[src/rtl/reg_file_sb.sv]
// Multi-read-port register file with a per-entry pending (scoreboard) bit and pending counter.
// Optional macro REG_FILE_BYPASS_EN forwards same-cycle write data and pending state to the read ports.
module reg_file_sb #(
    parameter int DATA_W   = 32,
    parameter int ADDR_W   = 5,
    parameter int NUM_RD   = 2,
    parameter int ZERO_REG = 1
) (
    input  logic                     clk,
    input  logic                     rst_n,
    input  logic                     we,
    input  logic [ADDR_W-1:0]        waddr,
    input  logic [DATA_W-1:0]        wdata,
    input  logic                     rsv,
    input  logic [ADDR_W-1:0]        rsv_addr,
    input  logic [NUM_RD*ADDR_W-1:0] raddr,
    output logic [NUM_RD*DATA_W-1:0] rdata,
    output logic [NUM_RD-1:0]        busy,
    output logic [ADDR_W:0]          pend_cnt
);

    localparam int DEPTH = 2 ** ADDR_W;
    localparam logic [ADDR_W:0] CNT_ONE = {{ADDR_W{1'b0}}, 1'b1};

    logic [DATA_W-1:0] r_mem [DEPTH];
    logic [DEPTH-1:0]  r_pend;
    logic [ADDR_W:0]   r_pendCnt;

    logic w_wrEn;
    logic w_rsvEn;
    logic w_cntInc;
    logic w_cntDec;

    // Entry 0 is immune to writes and reserves when hardwired to zero.
    assign w_wrEn  = rst_n && we  && !((ZERO_REG != 0) && (waddr == '0));
    assign w_rsvEn = rst_n && rsv && !((ZERO_REG != 0) && (rsv_addr == '0));

    assign w_cntInc = w_rsvEn && !r_pend[rsv_addr];
    assign w_cntDec = w_wrEn && r_pend[waddr] && !(w_rsvEn && (rsv_addr == waddr));

    always_ff @(posedge clk or negedge rst_n) begin
        if (!rst_n) begin
            for (int i = 0; i < DEPTH; i++) begin
                r_mem[i] <= '0;
            end
        end else if (w_wrEn) begin
            r_mem[waddr] <= wdata;
        end
    end

    // Reserve is applied after the clear so that it wins on an address collision.
    always_ff @(posedge clk or negedge rst_n) begin
        if (!rst_n) begin
            r_pend <= '0;
        end else begin
            if (w_wrEn) begin
                r_pend[waddr] <= 1'b0;
            end
            if (w_rsvEn) begin
                r_pend[rsv_addr] <= 1'b1;
            end
        end
    end

    always_ff @(posedge clk or negedge rst_n) begin
        if (!rst_n) begin
            r_pendCnt <= '0;
        end else begin
            case ({w_cntInc, w_cntDec})
                2'b10:   r_pendCnt <= r_pendCnt + CNT_ONE;
                2'b01:   r_pendCnt <= r_pendCnt - CNT_ONE;
                default: r_pendCnt <= r_pendCnt;
            endcase
        end
    end

    assign pend_cnt = r_pendCnt;

    for (genvar gi = 0; gi < NUM_RD; gi++) begin : g_rd
        logic [ADDR_W-1:0] w_addr;
        logic              w_isZero;

        assign w_addr   = raddr[gi*ADDR_W +: ADDR_W];
        assign w_isZero = (ZERO_REG != 0) && (w_addr == '0);

`ifdef REG_FILE_BYPASS_EN
        logic w_hit;
        logic w_rsvHit;

        // A forwarded entry is busy only if it is being re-reserved in the same cycle.
        assign w_hit    = w_wrEn && (waddr == w_addr);
        assign w_rsvHit = w_rsvEn && (rsv_addr == w_addr);

        assign rdata[gi*DATA_W +: DATA_W] = w_isZero ? '0 : (w_hit ? wdata : r_mem[w_addr]);
        assign busy[gi] = w_isZero ? 1'b0 : (w_hit ? w_rsvHit : r_pend[w_addr]);
`else
        assign rdata[gi*DATA_W +: DATA_W] = w_isZero ? '0 : r_mem[w_addr];
        assign busy[gi] = w_isZero ? 1'b0 : r_pend[w_addr];
`endif
    end

endmodule

[config.mk]
export PLATFORM = asap7
export DESIGN_NAME = reg_file_sb
export DESIGN_NICKNAME = d
export VERILOG_FILES = /design/src/rtl/reg_file_sb.sv
export SDC_FILE = /design/constraint.sdc
export NUM_CORES = 2
export LEC_CHECK = 0
export ABC_AREA = 1
export BUFFER_PORTS_ARGS = -buffer_cell BUFx3_ASAP7_75t_R
export CAP_MARGIN = 20
export CORE_UTILIZATION = 50
export CORNER = TC
export CTS_CLUSTER_SIZE = 40
export DETAILED_ROUTE_END_ITERATION = 8
export GPL_ROUTABILITY_DRIVEN = 0
export HOLD_SLACK_MARGIN = 10.0
export PLACE_DENSITY = 0.68
export SLEW_MARGIN = 20
export SYNTH_ARGS = -nofsm -noshare
export SYNTH_HDL_FRONTEND = slang
export SYNTH_SLANG_ARGS = --single-unit
[constraint.sdc]
# times in ps, capacitances in fF
create_clock -name clk -period 550 [get_ports clk]
set_input_delay 137.5 -clock clk [delete_from_list [all_inputs] [get_ports clk]]
set_output_delay 137.5 -clock clk [all_outputs]
set_load 2 [all_outputs]
-- Yosys cells after proc, flatten, opt, wreduce, memory -nomap -nowiden
Index checks and enable logic that the tools add are counted.
- flip-flop bits (word level): 1062
- word-level logic and storage cells: 103
- input port bits: 56
- output and inout bits: 72
- reductions and logical operators: 20
- multiplexer cells: 28
- equality and inequality tests: 3
- $lt $le $gt $ge: 10
- add/subtract/negate cells: 2
- bitwise gates (word level): 6
- operators by type and width (kind ; count):
    bitwise mux 1024 bit ; 1
    binary-select mux 32 bit (select 5 bit) ; 2
    two-way mux 32 bit ; 9
    demux 32 bit (select 5 bit) ; 1
    AND 32 bit ; 1
    inverter 32 bit ; 1
    bitwise OR 32 bit ; 1
    less-than comparator 5 x 6 -> 1 bit, second input constant ; 4
    binary-select mux 1 bit (select 5 bit) ; 4
    zero test 5 bit ; 4
    >= comparator 6 bit, second input constant ; 3
    inverter 5 -> 6 bit ; 3
    one-hot mux 6 bit (2 select lines) ; 1
    logical AND 1 bit ; 11
    demux 1 bit (select 5 bit) ; 2
    >= comparator 5 x 1 -> 1 bit, second input constant ; 2
    two-way mux 1 bit ; 8
    adder 6 x 1 -> 6 bit, second input constant ; 1
    less-than comparator 6 x 1 -> 1 bit, second input constant ; 1
    subtractor 6 x 1 -> 6 bit, second input constant ; 1
    equality test 5 bit ; 1
    zero test 1 bit ; 4
    equality test 2 x 1 -> 1 bit, second input constant ; 1
    equality test 2 bit, second input constant ; 1
    nonzero test 2 bit ; 1

-- Logic depth before layout (Yosys ltp)
- depth after elaboration: 9
- gate-level depth with buffers: 18
- gate-level depth less buffers: 17

-- Worst setup path after synthesis
No wires, ideal clock.
- path kind: input to output
- start point: input port raddr[5]
- end point: output port rdata[39]
- cell stages on the path: 9
- required time: 412.5 ps
- path buffers: 4
- slack: 16.8 ps
- data arrival time: 395.7 ps
- cell sequence: BUFx2 -> INVx1 -> BUFx2 -> BUFx2 -> BUFx2 -> OA21x2 -> OAI21x1 -> AO221x1 -> AO32x1
- longest elaborated chain between the ends: 5
- elaborated cells on any way between the ends: 6
- classes of those cells: 4 x mux; 1 x bitwise; 1 x reduce/logical
- RTL lines (element ; line ; source):
    start: declaration ; 16 ; input logic [NUM_RD*ADDR_W-1:0] raddr,
    inverter 5 -> 6 bit (implied by the code) ; 97 ; assign rdata[gi*DATA_W +: DATA_W] = w_isZero ? '0 : r_mem[w_addr];
    binary-select mux 32 bit (select 5 bit) ; 97 ;
    two-way mux 32 bit (implied by the code) (2 in series) ; 97 ;
    two-way mux 32 bit (*) ; 97 ;
    end: declaration ; 17 ; output logic [NUM_RD*DATA_W-1:0] rdata,
Every way passes the cells marked *; elsewhere a longest branch is shown, timed or not. The select of a mux whose other input is x is not followed.

-- Final worst setup path
- start point: input port raddr[0]
- end point: output port rdata[15]
Same word-level chain as after synthesis.

==> load_flow_metrics.sql <==
INSERT INTO impl_metrics (metric_group, metric, value, unit) VALUES
('timing', 'slew_at_the_pin_with_the_worst_max_slew_slack', '268.0', 'ps'),
('synthesis', 'ys_async_sr_fraction', '1.000', ''),
('power', 'power-per-cell-area', '5902', 'nW/um^2'),
('synthesis', 'yosysMostFrequentCell', 'AO21x1_ASAP7_75t_R', ''),
('cts', 'cts_made_buffers', '58', ''),
('die', 'die_height', '45.66', 'um'),
('cts', 'cts.htree.levels', '2', ''),
('cts', 'clkTransAtPathRegs', '19', 'ps'),
('synthesis', 'post_synth_main_area_contributors', 'DFFASRHQNx1_ASAP7_75t_R, AO21x1_ASAP7_75t_R, OA21x2_ASAP7_75t_R', ''),
('synthesis', 'synth-simple-area-share', '0.1753', ''),
('synthesis', 'synth-compound-area-share', '0.3354', ''),
('power', 'power.share.clock', '0.320', ''),
('finish', 'fin_nets', '8383', ''),
('power', 'ir_worst_vdd', '7057', 'uV'),
('routing', 'total_number_of_vias', '79370', ''),
('global_route', 'first_pass_grt_wire_length', '43440', 'um'),
('timing', 'timing_max_transition_violations_final', '0', ''),
('timing', 'fin_skew', '7.546', 'ps'),
('die', 'fp-row-count', '161', ''),
('cts', 'clkLatencyLatePin', '97', 'ps'),
('status', 'outcome', 'complete, but fails checks', ''),
('routing', 'detailedRoute.firstIterationViolations', '2410', ''),
('synthesis', 'sequential_share_of_the_synthesized_area', '0.4093', ''),
('finish', 'insertedDiodeCount', '0', ''),
('timing', 'max_clock_freq', '1692', 'MHz'),
('routing', 'dr_wl_m4', '5874', 'um'),
('synthesis', 'combinational_family_with_the_most_area_after_synthesis', 'compound AO/OA/AOI/OAI gates', ''),
('routing', 'm3_length', '15090', 'um'),
('place', 'detailed_place.area', '1025', 'sq um'),
('global_route', 'grt_pass1_vias', '65770', ''),
('routing', 'drt_wl_total', '31290', 'um'),
('synthesis', 'syn_inst', '7296', ''),
('critical_path', 'critPathCaptureType', 'output port', ''),
('job', 'max_cap_viols', '0', ''),
('critical_path', 'timing.reg2reg.worst_path_depth', '12', ''),
('critical_path', 'worst-endpoint-required', '413', 'ps'),
('synthesis', 'synth_top_flop_cell', 'DFFASRHQNx1_ASAP7_75t_R', ''),
('synthesis', 'synth-adder-area-share', '0.0002142', ''),
('routing', 'drt_drc_violations_left', '0', ''),
('critical_path', 'crit_path_max_fanout', '35', ''),
('global_route', 'grt_overflow', '0', ''),
('timing', 'grt_setup_unrepaired', 'true', ''),
('cts', 'clockBufferDepth', '3', ''),
('power', 'seq_power_share', '0.404', ''),
('die', 'dieArea', '2085', 'sq um'),
('routing', 'm2_length', '9434', 'um'),
('finish', 'fillCellCount', '9859', ''),
('synthesis', 'yosysUniqueCellTypes', '36', ''),
('cts', 'tritoncts', 'done', ''),
('die', 'die_width', '45.66', 'um'),
('synthesis', 'synth.avg_cell_area', '0.1306', 'sq um'),
('synthesis', 'synth_top_cell_area_share', '0.4093', ''),
('min_path', 'hold_path_class', 'input pin to async pin', ''),
('synthesis', 'ys.warnings.count', '1', ''),
('timing', 'postLayoutSetupSlackWorst', '-41.13', 'ps'),
('power', 'p_switching', '2.015', 'mW'),
('die', 'core', '1894', 'sq um'),
('status', 'violated_checks', 'setup timing', ''),
('finish', 'area_growth', '13.59', '%'),
('synthesis', 'synth.largest_area_cell', 'DFFASRHQNx1_ASAP7_75t_R', ''),
('place', 'place.detailed.hpwl', '19490', 'um'),
('timing', 'setup-violations-final', '55', ''),
('timing', 'fin_tns_setup', '-649.9', 'ps'),
('timing', 'timing.final.crit_period', '591.1', 'ps'),
('finish', 'multi_input_area', '489.9', 'sq um'),
('power', 'power_switching_share', '0.3154', ''),
('critical_path', 'critical_setup_path_class', 'input pin to output port', ''),
('routing', 'post_drt_wl_per_cell', '3.565', 'um'),
('synthesis', 'synth-xor-area-share', '0.001851', ''),
('power', 'internal-power', '4.373', 'mW'),
('timing', 'max_slew_margin', '0.1624', '');
[final timing paths]
kind	from	endpoint
worst max-delay path	raddr[0]	rdata[15]
worst min-delay path	rst_n	r_mem[589]$_DFFE_PN0P_
worst max register to register	r_pend[2]$_DFF_PN0_	pend_cnt[4]$_DFFE_PN0P_
worst min register to register	r_mem[504]$_DFFE_PN0P_	r_mem[504]$_DFFE_PN0P_
max in group asynchronous	rst_n	r_mem[932]$_DFFE_PN0P_
min in group clk	r_mem[504]$_DFFE_PN0P_	r_mem[504]$_DFFE_PN0P_
[cells by family (layout without fill, tap and decap cells)]
group,after synthesis,after routing
other,1,1029
XOR/XNOR,11,11
flip-flops,1029,1029
AO/OA/AOI/OAI,3153,3153
buffers and inverters,1202,1251
adder cells (fa/ha/maj),1,1
AND/OR/NAND/NOR,1899,1899
[what timing repair did]
item / in CTS / in global routing
setup buffers: 31 / 24
pin swaps: 17 / 70
hold endpoints to repair: 0 / 0
cloned: 12 / 16
hold buffers: 0 / 0
resized for setup: 143 / 134
setup endpoints to repair: 66 / 65
[metrics by stage]
| step | power (mW) | util | setup WS, ps | instances |
|---|---|---|---|---|
| final | 6.388 | 0.5714 | -41.13 | 8776 |
| after global routing | 6.523 | 0.5714 | -32.30 | 8776 |
| after CTS | 6.317 | 0.5642 | -4.288 | 8733 |
| after detailed placement | 4.283 | 0.5409 | -25.51 | 8584 |
| after global placement | 4.267 | 0.5409 | -27.32 | 8584 |
| after floorplan | 3.925 | - | 16.79 | 8324 |
[cell usage in the layout, fill, tap and decap left out, types with 9 or more instances in the layout]
master,n
AND2x2_ASAP7_75t_R,145
AND2x4_ASAP7_75t_R,10
AND3x1_ASAP7_75t_R,102
AO21x1_ASAP7_75t_R,1465
AO21x2_ASAP7_75t_R,13
AO221x1_ASAP7_75t_R,160
AO22x1_ASAP7_75t_R,11
AO32x1_ASAP7_75t_R,89
AOI211x1_ASAP7_75t_R,28
AOI21x1_ASAP7_75t_R,141
AOI221x1_ASAP7_75t_R,29
BUFx10_ASAP7_75t_R,32
BUFx12f_ASAP7_75t_R,88
BUFx16f_ASAP7_75t_R,13
BUFx24_ASAP7_75t_R,61
BUFx3_ASAP7_75t_R,320
BUFx4f_ASAP7_75t_R,18
BUFx6f_ASAP7_75t_R,186
BUFx8_ASAP7_75t_R,11
DFFASRHQNx1_ASAP7_75t_R,1029
INVx1_ASAP7_75t_R,464
INVx4_ASAP7_75t_R,16
NAND2x1_ASAP7_75t_R,794
NOR2x1_ASAP7_75t_R,664
OA211x2_ASAP7_75t_R,124
OA21x2_ASAP7_75t_R,975
OAI21x1_ASAP7_75t_R,110
OR3x1_ASAP7_75t_R,153
OR4x1_ASAP7_75t_R,9
TIEHIx1_ASAP7_75t_R,1029
XOR2x2_ASAP7_75t_R,9
[sequential cells by signal, summed over array words and instances, names as in the netlist]
name,count
pend_cnt,6
r_pend,31
r_mem,992
[layout make-up]
cell class | instances | share of cell area
clock buffers | 82 | 0.02679
clock inverters | 25 | 0.002303
inverters | 482 | 0.02037
multi-input cells | 5064 | 0.4526
flip-flops and latches | 1029 | 0.3604
well taps | 403 | 0.01086
tie cells | 1029 | 0.04158
repair buffers | 660 | 0.08492
repair inverters | 2 | 0.0001886
[worst max-delay path: stages]
cell and delay, ps:
BUFx12f_ASAP7_75t_R 14, INVx8_ASAP7_75t_R 10, BUFx24_ASAP7_75t_R 31, BUFx6f_ASAP7_75t_R 46
AO21x1_ASAP7_75t_R 27, OA211x2_ASAP7_75t_R 36, OR3x1_ASAP7_75t_R 30, AO21x1_ASAP7_75t_R 25
NAND2x1_ASAP7_75t_R 23, BUFx3_ASAP7_75t_R 27
[layer usage]
metal / track usage / share of wire
M7: 0 / 0.000096
M5: 0.02970 / 0.027
M6: 0 / 0.0017
M2: 0.4050 / 0.30
M3: 0.3479 / 0.48
M4: 0.05805 / 0.19
[power groups by stage]
stage / logic [mW] / clock network [mW] / registers (mW)
2_1_floorplan: 1.36 / 0 / 2.57
3_3_place_gp: 1.65 / 0 / 2.61
3_5_place_dp: 1.67 / 0 / 2.61
4_1_cts: 1.71 / 2.04 / 2.57
5_1_grt: 1.83 / 2.10 / 2.59
6_report: 1.77 / 2.04 / 2.58
Note: power is estimated with default switching activity, not from simulation.
